## config.mk

```make
export PLATFORM = ihp-sg13g2
export DESIGN_NAME = uart_tx_fifo
export DESIGN_NICKNAME = d
export VERILOG_FILES = /design/src/rtl/uart_tx_fifo.sv
export SDC_FILE = /design/constraint.sdc
export NUM_CORES = 1
export LEC_CHECK = 0
export BUFFER_PORTS_ARGS = -buffer_cell sg13g2_buf_2
export CAP_MARGIN = 10
export CORE_ASPECT_RATIO = 1.25
export CORE_UTILIZATION = 60
export CTS_CLUSTER_DIAMETER = 40
export DETAILED_ROUTE_END_ITERATION = 16
export PLACE_DENSITY = 0.78
export SLEW_MARGIN = 20
export SYNTH_ARGS = -nofsm -noshare
export SYNTH_HDL_FRONTEND = slang
export SYNTH_SLANG_ARGS = --single-unit
```

## constraint.sdc

```tcl
create_clock -name sys_clk -period 2.61 [get_ports sys_clk]
set_input_delay 0.3915 -clock sys_clk [delete_from_list [all_inputs] [get_ports sys_clk]]
set_output_delay 0.3915 -clock sys_clk [all_outputs]
set_load 0.05 [all_outputs]
```

## src/rtl/uart_tx_fifo.sv

```systemverilog
// UART transmitter with configurable data width, parity and stop bits, fed by a
// small FIFO so queued words go out back-to-back without idle gaps.
module uart_tx_fifo #(
  parameter int DELAY_FRAMES = 234,
  parameter int DATA_BITS    = 8,
  parameter int PARITY       = 0,
  parameter int STOP_BITS    = 1,
  parameter int FIFO_DEPTH   = 4
) (
  input  logic                          sys_clk,
  input  logic                          rst_n,
  input  logic                          start,
  input  logic [DATA_BITS-1:0]          data,
  output logic                          uart_tx,
  output logic                          ready,
  output logic                          busy,
  output logic [$clog2(FIFO_DEPTH):0]   fifo_count
);

  localparam int PTR_W = $clog2(FIFO_DEPTH);
  localparam int CNT_W = $clog2(STOP_BITS * DELAY_FRAMES) + 1;
  localparam int IDX_W = $clog2(DATA_BITS);
  localparam logic [CNT_W-1:0] BIT_LAST   = CNT_W'(DELAY_FRAMES - 1);
  localparam logic [CNT_W-1:0] STOP_LAST  = CNT_W'(STOP_BITS * DELAY_FRAMES - 1);
  localparam logic [IDX_W-1:0] IDX_LAST   = IDX_W'(DATA_BITS - 1);
  localparam logic [PTR_W:0]   FULL_COUNT = (PTR_W + 1)'(FIFO_DEPTH);
  localparam logic [PTR_W:0]   ZERO_COUNT = (PTR_W + 1)'(0);

  typedef enum logic [2:0] {ST_IDLE, ST_START, ST_DATA, ST_PARITY, ST_STOP} state_t;

  // Odd parity is the inverted XOR so the total count of ones comes out odd.
  function automatic logic parity_bit(input logic [DATA_BITS-1:0] word);
    return (PARITY == 1) ? ~(^word) : (^word);
  endfunction

  logic [DATA_BITS-1:0] mem_r [FIFO_DEPTH];
  logic [PTR_W-1:0]     wr_ptr_r;
  logic [PTR_W-1:0]     rd_ptr_r;
  logic [PTR_W:0]       count_r;
  logic [PTR_W:0]       count_next_s;
  logic                 ready_r;
  logic                 push_s;
  logic                 pop_s;
  state_t               state_r;
  logic [CNT_W-1:0]     cnt_r;
  logic [IDX_W-1:0]     idx_r;
  logic [DATA_BITS-1:0] word_r;

  assign push_s     = start && ready_r;
  assign ready      = ready_r;
  assign fifo_count = count_r;

  // Pop decision: only from IDLE or on the final stop-bit cycle.
  always_comb begin
    pop_s = 1'b0;
    case (state_r)
      ST_IDLE: pop_s = (count_r != ZERO_COUNT);
      ST_STOP: pop_s = (cnt_r == STOP_LAST) && (count_r != ZERO_COUNT);
      default: pop_s = 1'b0;
    endcase
  end

  // Occupancy after this edge.
  always_comb begin
    count_next_s = count_r;
    case ({push_s, pop_s})
      2'b10:   count_next_s = count_r + (PTR_W + 1)'(1);
      2'b01:   count_next_s = count_r - (PTR_W + 1)'(1);
      default: count_next_s = count_r;
    endcase
  end

  // FIFO storage; contents are don't-care until written.
  always_ff @(posedge sys_clk) begin
    if (push_s) begin
      mem_r[wr_ptr_r] <= data;
    end
  end

  // FIFO pointers, occupancy and registered ready flag.
  always_ff @(posedge sys_clk or negedge rst_n) begin
    if (!rst_n) begin
      wr_ptr_r <= {PTR_W{1'b0}};
      rd_ptr_r <= {PTR_W{1'b0}};
      count_r  <= ZERO_COUNT;
      ready_r  <= 1'b1;
    end else begin
      if (push_s) begin
        wr_ptr_r <= wr_ptr_r + PTR_W'(1);
      end
      if (pop_s) begin
        rd_ptr_r <= rd_ptr_r + PTR_W'(1);
      end
      count_r <= count_next_s;
      ready_r <= (count_next_s != FULL_COUNT);
    end
  end

  // Frame sequencer with registered line and busy outputs.
  always_ff @(posedge sys_clk or negedge rst_n) begin
    if (!rst_n) begin
      state_r <= ST_IDLE;
      cnt_r   <= {CNT_W{1'b0}};
      idx_r   <= {IDX_W{1'b0}};
      word_r  <= {DATA_BITS{1'b0}};
      uart_tx <= 1'b1;
      busy    <= 1'b0;
    end else begin
      busy <= 1'b1;
      case (state_r)
        ST_IDLE: begin
          if (pop_s) begin
            word_r  <= mem_r[rd_ptr_r];
            uart_tx <= 1'b0;
            cnt_r   <= {CNT_W{1'b0}};
            state_r <= ST_START;
          end else begin
            uart_tx <= 1'b1;
            busy    <= (count_next_s != ZERO_COUNT);
          end
        end
        ST_START: begin
          if (cnt_r == BIT_LAST) begin
            cnt_r   <= {CNT_W{1'b0}};
            idx_r   <= {IDX_W{1'b0}};
            uart_tx <= word_r[0];
            state_r <= ST_DATA;
          end else begin
            cnt_r <= cnt_r + CNT_W'(1);
          end
        end
        ST_DATA: begin
          if (cnt_r == BIT_LAST) begin
            cnt_r <= {CNT_W{1'b0}};
            if (idx_r == IDX_LAST) begin
              if (PARITY != 0) begin
                uart_tx <= parity_bit(word_r);
                state_r <= ST_PARITY;
              end else begin
                uart_tx <= 1'b1;
                state_r <= ST_STOP;
              end
            end else begin
              idx_r   <= idx_r + IDX_W'(1);
              uart_tx <= word_r[idx_r + IDX_W'(1)];
            end
          end else begin
            cnt_r <= cnt_r + CNT_W'(1);
          end
        end
        ST_PARITY: begin
          if (cnt_r == BIT_LAST) begin
            cnt_r   <= {CNT_W{1'b0}};
            uart_tx <= 1'b1;
            state_r <= ST_STOP;
          end else begin
            cnt_r <= cnt_r + CNT_W'(1);
          end
        end
        ST_STOP: begin
          if (cnt_r == STOP_LAST) begin
            cnt_r <= {CNT_W{1'b0}};
            // Chain straight into the next start bit when data is waiting.
            if (pop_s) begin
              word_r  <= mem_r[rd_ptr_r];
              uart_tx <= 1'b0;
              state_r <= ST_START;
            end else begin
              uart_tx <= 1'b1;
              busy    <= (count_next_s != ZERO_COUNT);
              state_r <= ST_IDLE;
            end
          end else begin
            cnt_r <= cnt_r + CNT_W'(1);
          end
        end
        default: begin
          cnt_r   <= {CNT_W{1'b0}};
          uart_tx <= 1'b1;
          state_r <= ST_IDLE;
        end
      endcase
    end
  end

endmodule

```

## ihp-sg13g2_excerpts/config.mk

```make
# Some lines of ihp-sg13g2/config.mk
# The design's config.mk overrides what is set with ?=.
export DONT_USE_CELLS += \
sg13g2_lgcp_1 \
sg13g2_sighold \
sg13g2_slgcp_1 \
sg13g2_dfrbp_2
export IO_PLACER_V ?= Metal2
export IO_PLACER_H ?= Metal3
export CORE_MARGIN ?= 17.5
export PLACE_DENSITY ?= 0.65
export MIN_ROUTING_LAYER    ?= Metal2
export MAX_ROUTING_LAYER    ?= Metal5
```

## ihp-sg13g2_excerpts/tech.lef

```lef
# Some lines of ihp-sg13g2/lef/sg13g2_tech.lef
LAYER Metal2
  TYPE ROUTING ;
  DIRECTION VERTICAL ;
  PITCH 0.48 ;
  WIDTH 0.20 ;
END Metal2
LAYER Metal3
  TYPE ROUTING ;
  DIRECTION HORIZONTAL ;
  PITCH 0.42 ;
  WIDTH 0.20 ;
END Metal3
LAYER Metal4
  TYPE ROUTING ;
  DIRECTION VERTICAL ;
  PITCH 0.48 ;
  WIDTH 0.20 ;
END Metal4
LAYER Metal5
  TYPE ROUTING ;
  DIRECTION HORIZONTAL ;
  PITCH 0.42 ;
  WIDTH 0.20 ;
END Metal5
# Some lines of ihp-sg13g2/lef/sg13g2_stdcell.lef
SITE CoreSite
  CLASS CORE ;
  SIZE 0.48 BY 3.78 ;
END CoreSite
```

## ihp-sg13g2_excerpts/setRC.tcl

```tcl
# Some lines of ihp-sg13g2/setRC.tcl
# kohm/um and pF/um, for estimates until the routed wires are extracted.
set_layer_rc -layer Metal2 -resistance 2.53519E-03 -capacitance 1.69121E-04
set_layer_rc -layer Metal3 -resistance 1.54329E-03 -capacitance 1.82832E-04
set_layer_rc -layer Metal4 -resistance 6.31424E-04 -capacitance 1.66454E-04
set_layer_rc -layer Metal5 -resistance 6.84051E-04 -capacitance 8.57431E-05
set_wire_rc -signal -resistance 2.07259E-03 -capacitance 1.73072E-04
set_wire_rc -clock -resistance 2.48603E-03 -capacitance 1.44812E-04
```

## ihp-sg13g2_excerpts/cells.lib

```liberty
/* An excerpt, not the whole library; the values are those that the flow read. Cells: for some kinds
   of gate, the type with the most total area after synthesis (run 1). It also covers part of the
   worst setup path after layout (run 1). Delay tables are given for some arcs of that path, cut to
   the rows and columns near its slews and loads. Further tables are examples, with their first few
   index points only. Everything else is left out. */
/* ihp-sg13g2/lib/sg13g2_stdcell_typ_1p20V_25C.lib */
library (sg13g2_stdcell_typ_1p20V_25C) {
  delay_model : table_lookup;
  capacitive_load_unit (1,pf);
  leakage_power_unit : "1pW";
  time_unit : "1ns";
  voltage_unit : "1V";
  nom_temperature : 25;
  nom_voltage : 1.2;
  operating_conditions (sg13g2_stdcell_typ_1p20V_25C) {
    process : 1;
    temperature : 25;
    voltage : 1.2;
  }
  lu_table_template (TIMING_DELAY_7x7ds1) {
    variable_1 : input_net_transition;
    variable_2 : total_output_net_capacitance;
  }
  power_lut_template (passive_POWER_7x1ds1) {
    variable_1 : input_transition_time;
  }
  cell (sg13g2_a21oi_2) {
    area : 14.5152;
    pin (Y) {
      direction : "output";
      function : "!((A1*A2)+B1)";
      max_capacitance : 0.6;
      timing () {
        related_pin : "A2";
        timing_sense : negative_unate;
        timing_type : combinational;
        cell_rise (TIMING_DELAY_7x7ds1) {
          index_1 ("0.0186, 0.0966, 0.174, 0.3294");
          index_2 ("0.001, 0.0468");
          values ( \
            "0.0509954, 0.185723", \
            "0.0785486, 0.218856", \
            "0.0945351, 0.246691", \
            "0.115043, 0.29586" \
          );
        }
      }
    }
    pin (A1) {
      direction : "input";
      capacitance : 0.00581304;
    }
    pin (A2) {
      direction : "input";
      capacitance : 0.00608028;
    }
    pin (B1) {
      direction : "input";
      capacitance : 0.00564011;
    }
  }
  cell (sg13g2_buf_1) {
    area : 7.2576;
    pin (X) {
      direction : "output";
      function : "A";
      max_capacitance : 0.3;
      timing () {
        related_pin : "A";
        timing_sense : positive_unate;
        timing_type : combinational;
        cell_rise (TIMING_DELAY_7x7ds1) {
          index_1 ("0.0966, 0.174");
          index_2 ("0.0234, 0.039");
          values ( \
            "0.149228, 0.192875", \
            "0.170779, 0.214343" \
          );
        }
      }
    }
    pin (A) {
      direction : "input";
      capacitance : 0.00226339;
    }
  }
  cell (sg13g2_dfrbpq_1) {
    area : 48.9888;
    cell_leakage_power : 510.516;
    pin (Q) {
      direction : "output";
      function : "IQ";
      max_capacitance : 0.3;
    }
    pin (CLK) {
      direction : "input";
      capacitance : 0.00276968;
      internal_power () {
        rise_power (passive_POWER_7x1ds1) {
          index_1 ("0.0186, 0.0966");
          values ( \
            "0.0110468, 0.0106605" \
          );
        }
      }
    }
    pin (D) {
      direction : "input";
      capacitance : 0.00141962;
    }
    pin (RESET_B) {
      direction : "input";
      capacitance : 0.00508666;
    }
    ff (IQ,IQN) {
      clear : "RESET_B'";
      clocked_on : "CLK";
      next_state : "D";
    }
  }
  cell (sg13g2_mux2_1) {
    area : 18.144;
    cell_leakage_power : 246.339;
    pin (X) {
      direction : "output";
      function : "(!S*A0)+(S*A1)";
      max_capacitance : 0.3;
    }
    pin (A0) {
      direction : "input";
      capacitance : 0.00278055;
    }
    pin (A1) {
      direction : "input";
      capacitance : 0.00288461;
    }
    pin (S) {
      direction : "input";
      capacitance : 0.00505031;
    }
  }
  cell (sg13g2_nand2_1) {
    area : 7.2576;
    cell_leakage_power : 81.2456;
    pin (Y) {
      direction : "output";
      function : "!(A*B)";
      max_capacitance : 0.3;
    }
    pin (A) {
      direction : "input";
      capacitance : 0.00288593;
    }
    pin (B) {
      direction : "input";
      capacitance : 0.00297812;
    }
  }
  cell (sg13g2_nand2b_1) {
    area : 9.072;
    pin (Y) {
      direction : "output";
      function : "!(!A_N*B)";
      max_capacitance : 0.3;
      timing () {
        related_pin : "B";
        timing_sense : negative_unate;
        timing_type : combinational;
        cell_fall (TIMING_DELAY_7x7ds1) {
          index_1 ("0.0966, 0.174, 0.3294");
          index_2 ("0.001, 0.0234");
          values ( \
            "0.0611691, 0.167966", \
            "0.0754259, 0.198831", \
            "0.0940075, 0.24977" \
          );
        }
      }
    }
    pin (A_N) {
      direction : "input";
      capacitance : 0.00224218;
    }
    pin (B) {
      direction : "input";
      capacitance : 0.00302537;
    }
  }
  cell (sg13g2_nor2_1) {
    area : 7.2576;
    cell_leakage_power : 82.9235;
    pin (Y) {
      direction : "output";
      function : "!(A+B)";
      max_capacitance : 0.3;
    }
    pin (A) {
      direction : "input";
      capacitance : 0.00304068;
    }
    pin (B) {
      direction : "input";
      capacitance : 0.00291906;
    }
  }
  cell (sg13g2_o21ai_1) {
    area : 9.072;
    cell_leakage_power : 126.64;
    pin (Y) {
      direction : "output";
      function : "!((A1+A2)*B1)";
      max_capacitance : 0.3;
      timing () {
        related_pin : "A2";
        timing_sense : negative_unate;
        timing_type : combinational;
        cell_rise (TIMING_DELAY_7x7ds1) {
          index_1 ("0.0186, 0.0966");
          index_2 ("0.001, 0.0234");
          values ( \
            "0.0584838, 0.216364", \
            "0.0878974, 0.251992" \
          );
        }
      }
    }
    pin (A1) {
      direction : "input";
      capacitance : 0.00337155;
    }
    pin (A2) {
      direction : "input";
      capacitance : 0.0033406;
    }
    pin (B1) {
      direction : "input";
      capacitance : 0.00320963;
    }
  }
  cell (sg13g2_or4_1) {
    area : 14.5152;
    pin (X) {
      direction : "output";
      function : "(A+B+C+D)";
      max_capacitance : 0.3;
      timing () {
        related_pin : "A";
        timing_sense : positive_unate;
        timing_type : combinational;
        cell_fall (TIMING_DELAY_7x7ds1) {
          index_1 ("0.0186, 0.0966");
          index_2 ("0.0234, 0.039, 0.0648");
          values ( \
            "0.273292, 0.314355, 0.376627", \
            "0.299456, 0.341238, 0.403" \
          );
        }
      }
    }
    pin (A) {
      direction : "input";
      capacitance : 0.00258785;
    }
    pin (B) {
      direction : "input";
      capacitance : 0.00249715;
    }
    pin (C) {
      direction : "input";
      capacitance : 0.00246439;
    }
    pin (D) {
      direction : "input";
      capacitance : 0.00238229;
    }
  }
  cell (sg13g2_xnor2_1) {
    area : 14.5152;
    pin (Y) {
      direction : "output";
      function : "!(A^B)";
      max_capacitance : 0.3;
      timing () {
        related_pin : "A";
        timing_sense : non_unate;
        timing_type : combinational;
        cell_rise (TIMING_DELAY_7x7ds1) {
          index_1 ("0.0966, 0.174");
          index_2 ("0.001, 0.0234");
          values ( \
            "0.0819378, 0.218583", \
            "0.0990472, 0.246367" \
          );
        }
      }
    }
    pin (A) {
      direction : "input";
      capacitance : 0.00562179;
    }
    pin (B) {
      direction : "input";
      capacitance : 0.00508831;
    }
  }
}
```

======== Cells and area after synthesis (run 1), for the excerpt's cell types ========
instances and area
  library cell                   count  area (um^2)
  dfrbpq_1                       65     3184.3
  mux2_1                         42     762.0
  o21ai_1                        18     163.3
  nand2_1                        15     108.9
  nor2_1                         14     101.6
  xnor2_1                        7      101.6
  nand2b_1                       6      54.4
  buf_1                          5      36.3
  a21oi_2                        1      14.5
  or4_1                          1      14.5
  types not in the excerpt (24)  73     1023.2
  total                          247    5564.7

======== Cell delays on the worst setup path of the routed design (run 1) ========
Loads are pin plus wire capacitance. Wire resistance can move a delay away from a plain table lookup.
start of the path
  kind .................................... register to register
  clock arrival at the launching flip-flop .. 0.3296 ns
arc by arc
  library cell  timing arc  edges       input wire delay (ns)  input transition (ns)  fanout  output load (pF)  cell delay (ns)  arrival at the output (ns)
  dfrbpq_1      CLK->Q      rise->rise  0.0000                 0.0322                 8       0.0350            0.2599           0.5895
  nand2b_1      B->Y        rise->fall  0.0009                 0.1472                 1       0.0035            0.0836           0.6740
  or4_1         A->X        fall->fall  0.0000                 0.0480                 8       0.0381            0.3217           0.9957
  a21oi_2       A2->Y       fall->rise  0.0005                 0.1470                 5       0.0286            0.1781           1.1743
  buf_1         A->X        rise->rise  0.0002                 0.1470                 7       0.0349            0.1950           1.3696
  xnor2_1       A->Y        rise->rise  0.0006                 0.1481                 2       0.0094            0.1470           1.5171
  nand2_1       B->Y        rise->fall  0.0000                 0.1159                 1       0.0052            0.0840           1.6012
  o21ai_1       A2->Y       fall->rise  0.0000                 0.0516                 1       0.0021            0.0791           1.6804
end of the path
  arrival time ............................ 1.6804 ns
  required time ........................... 2.8138 ns
  path slack .............................. 1.1334 ns

==> reports/metrics.csv, run 1 <==
metric;value;unit
insertedDiodeCount;0;
die_w;121;um
synth_area;5560;um^2
nFillCells;400;
path_class;reg -> reg;
yosysMostFrequentCell;dfrbpq_1;
tightestPinTransition;0.462;ns
cts_buffer_depth;2;
synthSimpleGateAreaFrac;12.0;%
path_delay_family;simple AND/OR/NAND/NOR gates;
grt_use_metal3;9.44;%
rrSetupSlack;1.13;ns
worstPathCellList;nand2b_1 -> or4_1 -> a21oi_2 -> buf_1 -> xnor2_1 -> nand2_1 -> o21ai_1;
violations;max-fanout violations;
rsz0062_at_grt;no;
root_buffer;buf_4;
nNetsFinal;327;
start_util;61.5;%
cts_max_level;4;
critPathSlowestCell;or4_1;
cellPowerDensity;610;nW/um^2
min_path_cells;2;
crit_fanout;8;
postSynthAreaPerCell;22.5;um^2
syn_inst;247;
status;complete, but fails checks;
place_congestion;0.457;
die_h;143;um
setup_viol;0;
cts_tree;done;
grt_max_degree;17;
grt_pass1_vias;2030;
hold_ws;0.276;ns
cts_setup_buffers;0;
hold_violations;0;
worstReg2RegEnd;ready$_DFF_PN1_;
synthTopCellsByArea;dfrbpq_1, mux2_1, mux4_1;
min_period_over_period;56.6;%
rows;28;
dieArea;17300;um^2
cp-end-kind;flop;
hold_buffers;0;
cts_buffers;17;
slew_headroom;81.6;%
grt_first_pass_wirelength;13000;um
synth_xor_area_share;3.65;%
dr.pass1.iters;4;
synth_comb_area_leader;multiplexers;
vias;1927;
antenna_found_initial;0;
startpoint;cnt_r[0]$_DFFE_PN0P_;
yosysWarnings;1;
postCtsResizedCells;0;
grt_overflow;0;
crit_buf_inv;1;
fin_skew;0.00393;ns
synth_ff_type;dfrbpq_1;
numClockSinks;65;
drtIter0Drc;144;
n_tap_cell;0;
power.leakage;203;nW
seq_area_frac_synth;57.2;%
drc_errors;0;
clkLatencyLatePin;0.33;ns
yosys-top-cells-count;dfrbpq_1, mux2_1, o21ai_1;
tns;0;ns
hp-class;in -> reg;
ant_nets;0;
grt.metal4_usage;0;%
drv_fanout;1;
max_stage_delay;0.32;ns
min_from;data[2];
yosys.cell_types.count;34;
port_buffers;16;
worst_setup_path_start_kind;flop;
dp_hpwl;5700;um
use_metal2;20.8;%
vias_per_cell;5.86;
busiest_layer;Metal2;
drv_cap;0;
r2r_start;cnt_r[0]$_DFFE_PN0P_;
required;2.81;ns
timing.final.max_slew_violations;0;
pin_count;17;
fmax;677;MHz
reg2reg_depth;7;
preCtsSetupSlack;1.17;ns
clkSlewWorstSetupHoldPaths;0.03;ns
drive_above_1_share;12.8;%
detail_route.wl_per_cell;24.5;um
coreArea;9040;um^2
period_minus_slack;1.48;ns
worstPathArrival;1.68;ns
ys_seq_elements;65;
layout_setup_ws;1.13;ns
synth_compound_area_share;5.12;%
synth.area.mux_share;19.9;%
areaGrowthSynthToFinish;15.1;%
yosys.area.top_type_share;57.2;%
min_to;mem_r[2][2]$_DFFE_PP_;
synth_area_leader_cell;dfrbpq_1;
grt_usage;7.24;%
peakVddDrop;2.26;mV
wirelength;8070;um
layer usage:
layer / up-vias / share of wire, % / routed length, um
Metal1: 1054 / - / -
Metal2: 826 / 59 / 4760
Metal3: 43 / 36 / 2910
Metal4: 4 / 4.7 / 383
Metal5: - / 0.33 / 27
how the worst max path moves through the flow:
stage,slack (ns),cells after the start,to
6_report,1.13,7,ready$_DFF_PN1_
5_1_grt,1.0,7,ready$_DFF_PN1_
4_1_cts,1.14,7,ready$_DFF_PN1_
3_5_place_dp,1.17,7,ready$_DFF_PN1_
3_3_place_gp,1.18,7,ready$_DFF_PN1_
2_1_floorplan,1.39,8,cnt_r[3]$_DFFE_PN0P_
where the power goes:
group | internal, mW | switching [mW] | total (mW)
Clock | 0.478 | 0.290 | 0.769
Combinational | 0.568 | 0.430 | 0.998
Sequential | 1.94 | 0.198 | 2.14
cells by family after synthesis:
family / after synthesis
xor+xnor: 14
flops: 65
other cells: 1
buf+inv: 13
compound gates: 30
mux: 51
simple gates: 73
sequential cells by signal, indices dropped and copies added (netlist names):
register / count
wr_ptr_r: 2
mem_r: 32
busy: 1
word_r: 8
state_r: 3
uart_tx: 1
fifo_count: 3
rd_ptr_r: 2
cnt_r: 9
idx_r: 3
ready: 1
cell usage in the layout, fill, tap and decap left out, drive strengths merged, types with 2 or more instances in the layout:
cell and n:
a21oi 9, a22oi 2, buf 44, xnor2 7, dfrbpq 65, nor4 2, mux4 9, nor2 17
nor2b 6, nand3 6, nand4 2, nor3 5, and3 2, xor2 7, nand2 15, o21ai 18
nand2b 6, mux2 42, tiehi 32, or2 3, inv 20, and2 5
through the flow:
step | power [mW] | cell area [um^2] | cells | utilization (%)
after floorplan | 2.93 | 5790 | 278 | -
after global placement | 3.12 | 5930 | 297 | 65.6
after detailed placement | 3.15 | 5930 | 297 | 65.6
after CTS | 3.94 | 6400 | 329 | 70.8
after global routing | 4.10 | 6400 | 329 | 70.8
final | 3.91 | 6400 | 329 | 70.8
area by class of cell:
class | count | area [um^2] | area share, %
tie cells | 32 | 232 | 3.63
clock buffers | 17 | 392 | 6.12
clock inverters | 15 | 81.6 | 1.27
repair buffers | 27 | 225 | 3.51
inverters | 5 | 27.2 | 0.425
multi-input cells | 168 | 2260 | 35.3
flip-flops and latches | 65 | 3180 | 49.7
Note: power is estimated with default switching activity, not from simulation.
==> run 2: changes to the inputs <==
--- a/config.mk
+++ b/config.mk
@@ -8,10 +8,10 @@
 export BUFFER_PORTS_ARGS = -buffer_cell sg13g2_buf_2
 export CAP_MARGIN = 10
 export CORE_ASPECT_RATIO = 1.25
-export CORE_UTILIZATION = 60
+export CORE_UTILIZATION = 59
 export CTS_CLUSTER_DIAMETER = 40
 export DETAILED_ROUTE_END_ITERATION = 16
-export PLACE_DENSITY = 0.78
+export PLACE_DENSITY = 0.77
 export SLEW_MARGIN = 20
 export SYNTH_ARGS = -nofsm -noshare
 export SYNTH_HDL_FRONTEND = slang
==> constraint.sdc (replaced) <==
create_clock -name sys_clk -period 1.5 [get_ports sys_clk]
set_input_delay 0.225 -clock sys_clk [delete_from_list [all_inputs] [get_ports sys_clk]]
set_output_delay 0.225 -clock sys_clk [all_outputs]
set_load 0.05 [all_outputs]
==> run 2 against run 1 <==
  * The run still ends with max-fanout violations unresolved
  * Non-clock buffer count grew 7
  * Sequential power grew 75%
  * Sequential share of layout area shrank 0.45 points
  * Register-to-register slack lost 0.96 ns
  * Total power grew 74%
  * Clock skew shrank 0.0014 ns
==> reports/metrics.csv, run 2 (synthesis gave the netlist of run 1 again) <==
metric;value;unit;change
status;complete, but fails checks;;
violations;max-fanout violations;;
worstPathArrival;1.53;ns;-0.15 ns
final_area;6460;um^2;+0.91%
reg2reg_depth;7;;unchanged
cts_tree;done;;
vias_per_cell;5.75;;-1.8%
ant_nets;0;;unchanged
regMostFlops;mem_r;;
dr.pass1.iters;4;;unchanged
hold_violations;0;;unchanged
port_buffers;16;;unchanged
grt_usage;7.08;%;-0.15 points
rrSetupSlack;0.17;ns;-0.96 ns
wirelength;7880;um;-2.4%
finalNonFillerCells;336;;+2.1%
timing.final.max_slew_violations;0;;unchanged
vias;1933;;+0.31%
die_h;144;um;+0.64%
coreArea;9140;um^2;+1.1%
placed_area;5990;um^2;+0.98%
pin_count;17;;unchanged
min_period_over_period;88.6;%;+32 points
drive_above_1_share;13.7;%;+0.92 points
cellPowerDensity;1050;nW/um^2;+73%
largest_register_ffs;32;;unchanged
fin_util;70.7;%;-0.15 points
cts_buffers;17;;unchanged
slew_headroom;87.7;%;+6.1 points
largestRegisters;mem_r (32), cnt_r (9), word_r (8);;
cts_max_level;4;;unchanged
postCtsResizedCells;0;;unchanged
cp-end-kind;flop;;
hold_buffers;0;;unchanged
cts_setup_buffers;0;;unchanged
place_congestion;0.465;;+1.8%
hp-class;in -> reg;;
crit_cells;7;;unchanged
grt_pass1_vias;2065;;+1.7%
switching_share;23.4;%;-0.13 points
switching_power;1.59;mW;+73%
grt_overflow;0;;unchanged
hold_ws;0.107;ns;-0.169 ns
path_class;reg -> reg;;
grt_max_degree;17;;unchanged
startpoint;cnt_r[0]$_DFFE_PN0P_;;
fin_skew;0.00257;ns;-0.00136 ns
power.leakage;209;nW;+2.7%
grt_first_pass_wirelength;13300;um;+1.9%
path_delay_family;simple AND/OR/NAND/NOR gates;;
dieArea;17500;um^2;+1.2%
comb_power_share;25.3;%;-0.2 points
dp_hpwl;5870;um;+3.0%
crit_fanout;8;;unchanged
drc_errors;0;;unchanged
n_tap_cell;0;;unchanged
cts_buffer_depth;2;;unchanged
layout_commonest_cell;dfrbpq_1;;
setup_viol;0;;unchanged
r2r_start;cnt_r[0]$_DFFE_PN0P_;;
areaGrowthSynthToFinish;16.1;%;
numClockSinks;65;;unchanged
detail_route.wl_per_cell;23.5;um;-4.4%
insertedDiodeCount;0;;unchanged
p_seq_share;55.1;%;+0.3 points
clkLatencyLatePin;0.33;ns;about the same
period_minus_slack;1.33;ns;-0.148 ns
required;1.70;ns;-1.11 ns
p_int;5.21;mW;+74%
peakVddDrop;6.52;mV;+190%
max_stage_delay;0.25;ns;-0.07 ns
worstPathCellList;nand2b_1 -> or4_1 -> a21oi_2 -> buf_1 -> xnor2_1 -> nand2_1 -> o21ai_1;;
worstReg2RegEnd;ready$_DFF_PN1_;;
layout_common_cells;dfrbpq_1, mux2_1, tiehi;;
antenna_found_initial;0;;unchanged
crit_path_end;ready$_DFF_PN1_;;
root_buffer;buf_4;;
drv_cap;0;;unchanged
worst_setup_path_start_kind;flop;;
nNetsFinal;334;;+2.1%
pwr-share-clk;19.6;%;about the same
die_w;122;um;+0.60%
tightestPinTransition;0.309;ns;-0.153 ns
start_util;60.9;%;-0.68 points
rows;28;;unchanged
drv_fanout;1;;unchanged
drtIter0Drc;110;;-24%
crit_buf_inv;1;;unchanged
tns;0;ns;unchanged
fmax;752;MHz;+11%
rsz0062_at_grt;no;;
critPathSlowestCell;dfrbpq_1;;
dp.cells;304;;+2.4%
clkSlewWorstSetupHoldPaths;0.03;ns;about the same
## run 2: cell count changes in the layout (fill, tap and decap cells not counted), sizes merged
cell  change
buf       +7
## run 2: layer usage
metal / track usage [%] / part of all wire [%] / up-vias / routed length (um)
Metal4: 0 / 0.69 / 0 / 54
Metal5: 0 / 0 / - / 0
Metal3: 10.2 / 38 / 11 / 2970
Metal1: - / - / 1076 / -
Metal2: 19.2 / 62 / 846 / 4860
## run 2: power groups by stage
stage,clock (mW),combinational [mW],sequential (mW)
6_report,1.33,1.72,3.75
5_1_grt,1.45,1.89,3.82
4_1_cts,1.36,1.74,3.76
3_5_place_dp,0,1.73,3.78
3_3_place_gp,0,1.68,3.76
2_1_floorplan,0,1.41,3.69
## run 2: layout make-up
cell class                      instances  area, um^2
Fill cell                             405        2680
Timing Repair Buffer                   34         283
Multi-Input combinational cell        168        2260
Clock inverter                         15        81.6
Tie cell                               32         232
Sequential cell                        65        3180
Inverter                                5        27.2
Clock buffer                           17         392
## run 2: per-stage QoR
stage               worst slack (ns)  total power [mW]
detailed placement             0.193              5.51
floorplan                      0.278              5.10
global route                  0.0689              7.17
CTS                            0.176              6.85
global placement               0.250              5.43
finish                         0.171              6.81
## run 2: worst min path at each step
stage / from / to / cells after the start
2_1_floorplan: cnt_r[8]$_DFFE_PN0P_ / cnt_r[8]$_DFFE_PN0P_ / 1
3_3_place_gp: cnt_r[8]$_DFFE_PN0P_ / cnt_r[8]$_DFFE_PN0P_ / 1
3_5_place_dp: cnt_r[8]$_DFFE_PN0P_ / cnt_r[8]$_DFFE_PN0P_ / 1
4_1_cts: data[6] / mem_r[2][6]$_DFFE_PP_ / 2
5_1_grt: data[5] / mem_r[1][5]$_DFFE_PP_ / 2
6_report: data[3] / mem_r[2][3]$_DFFE_PP_ / 2
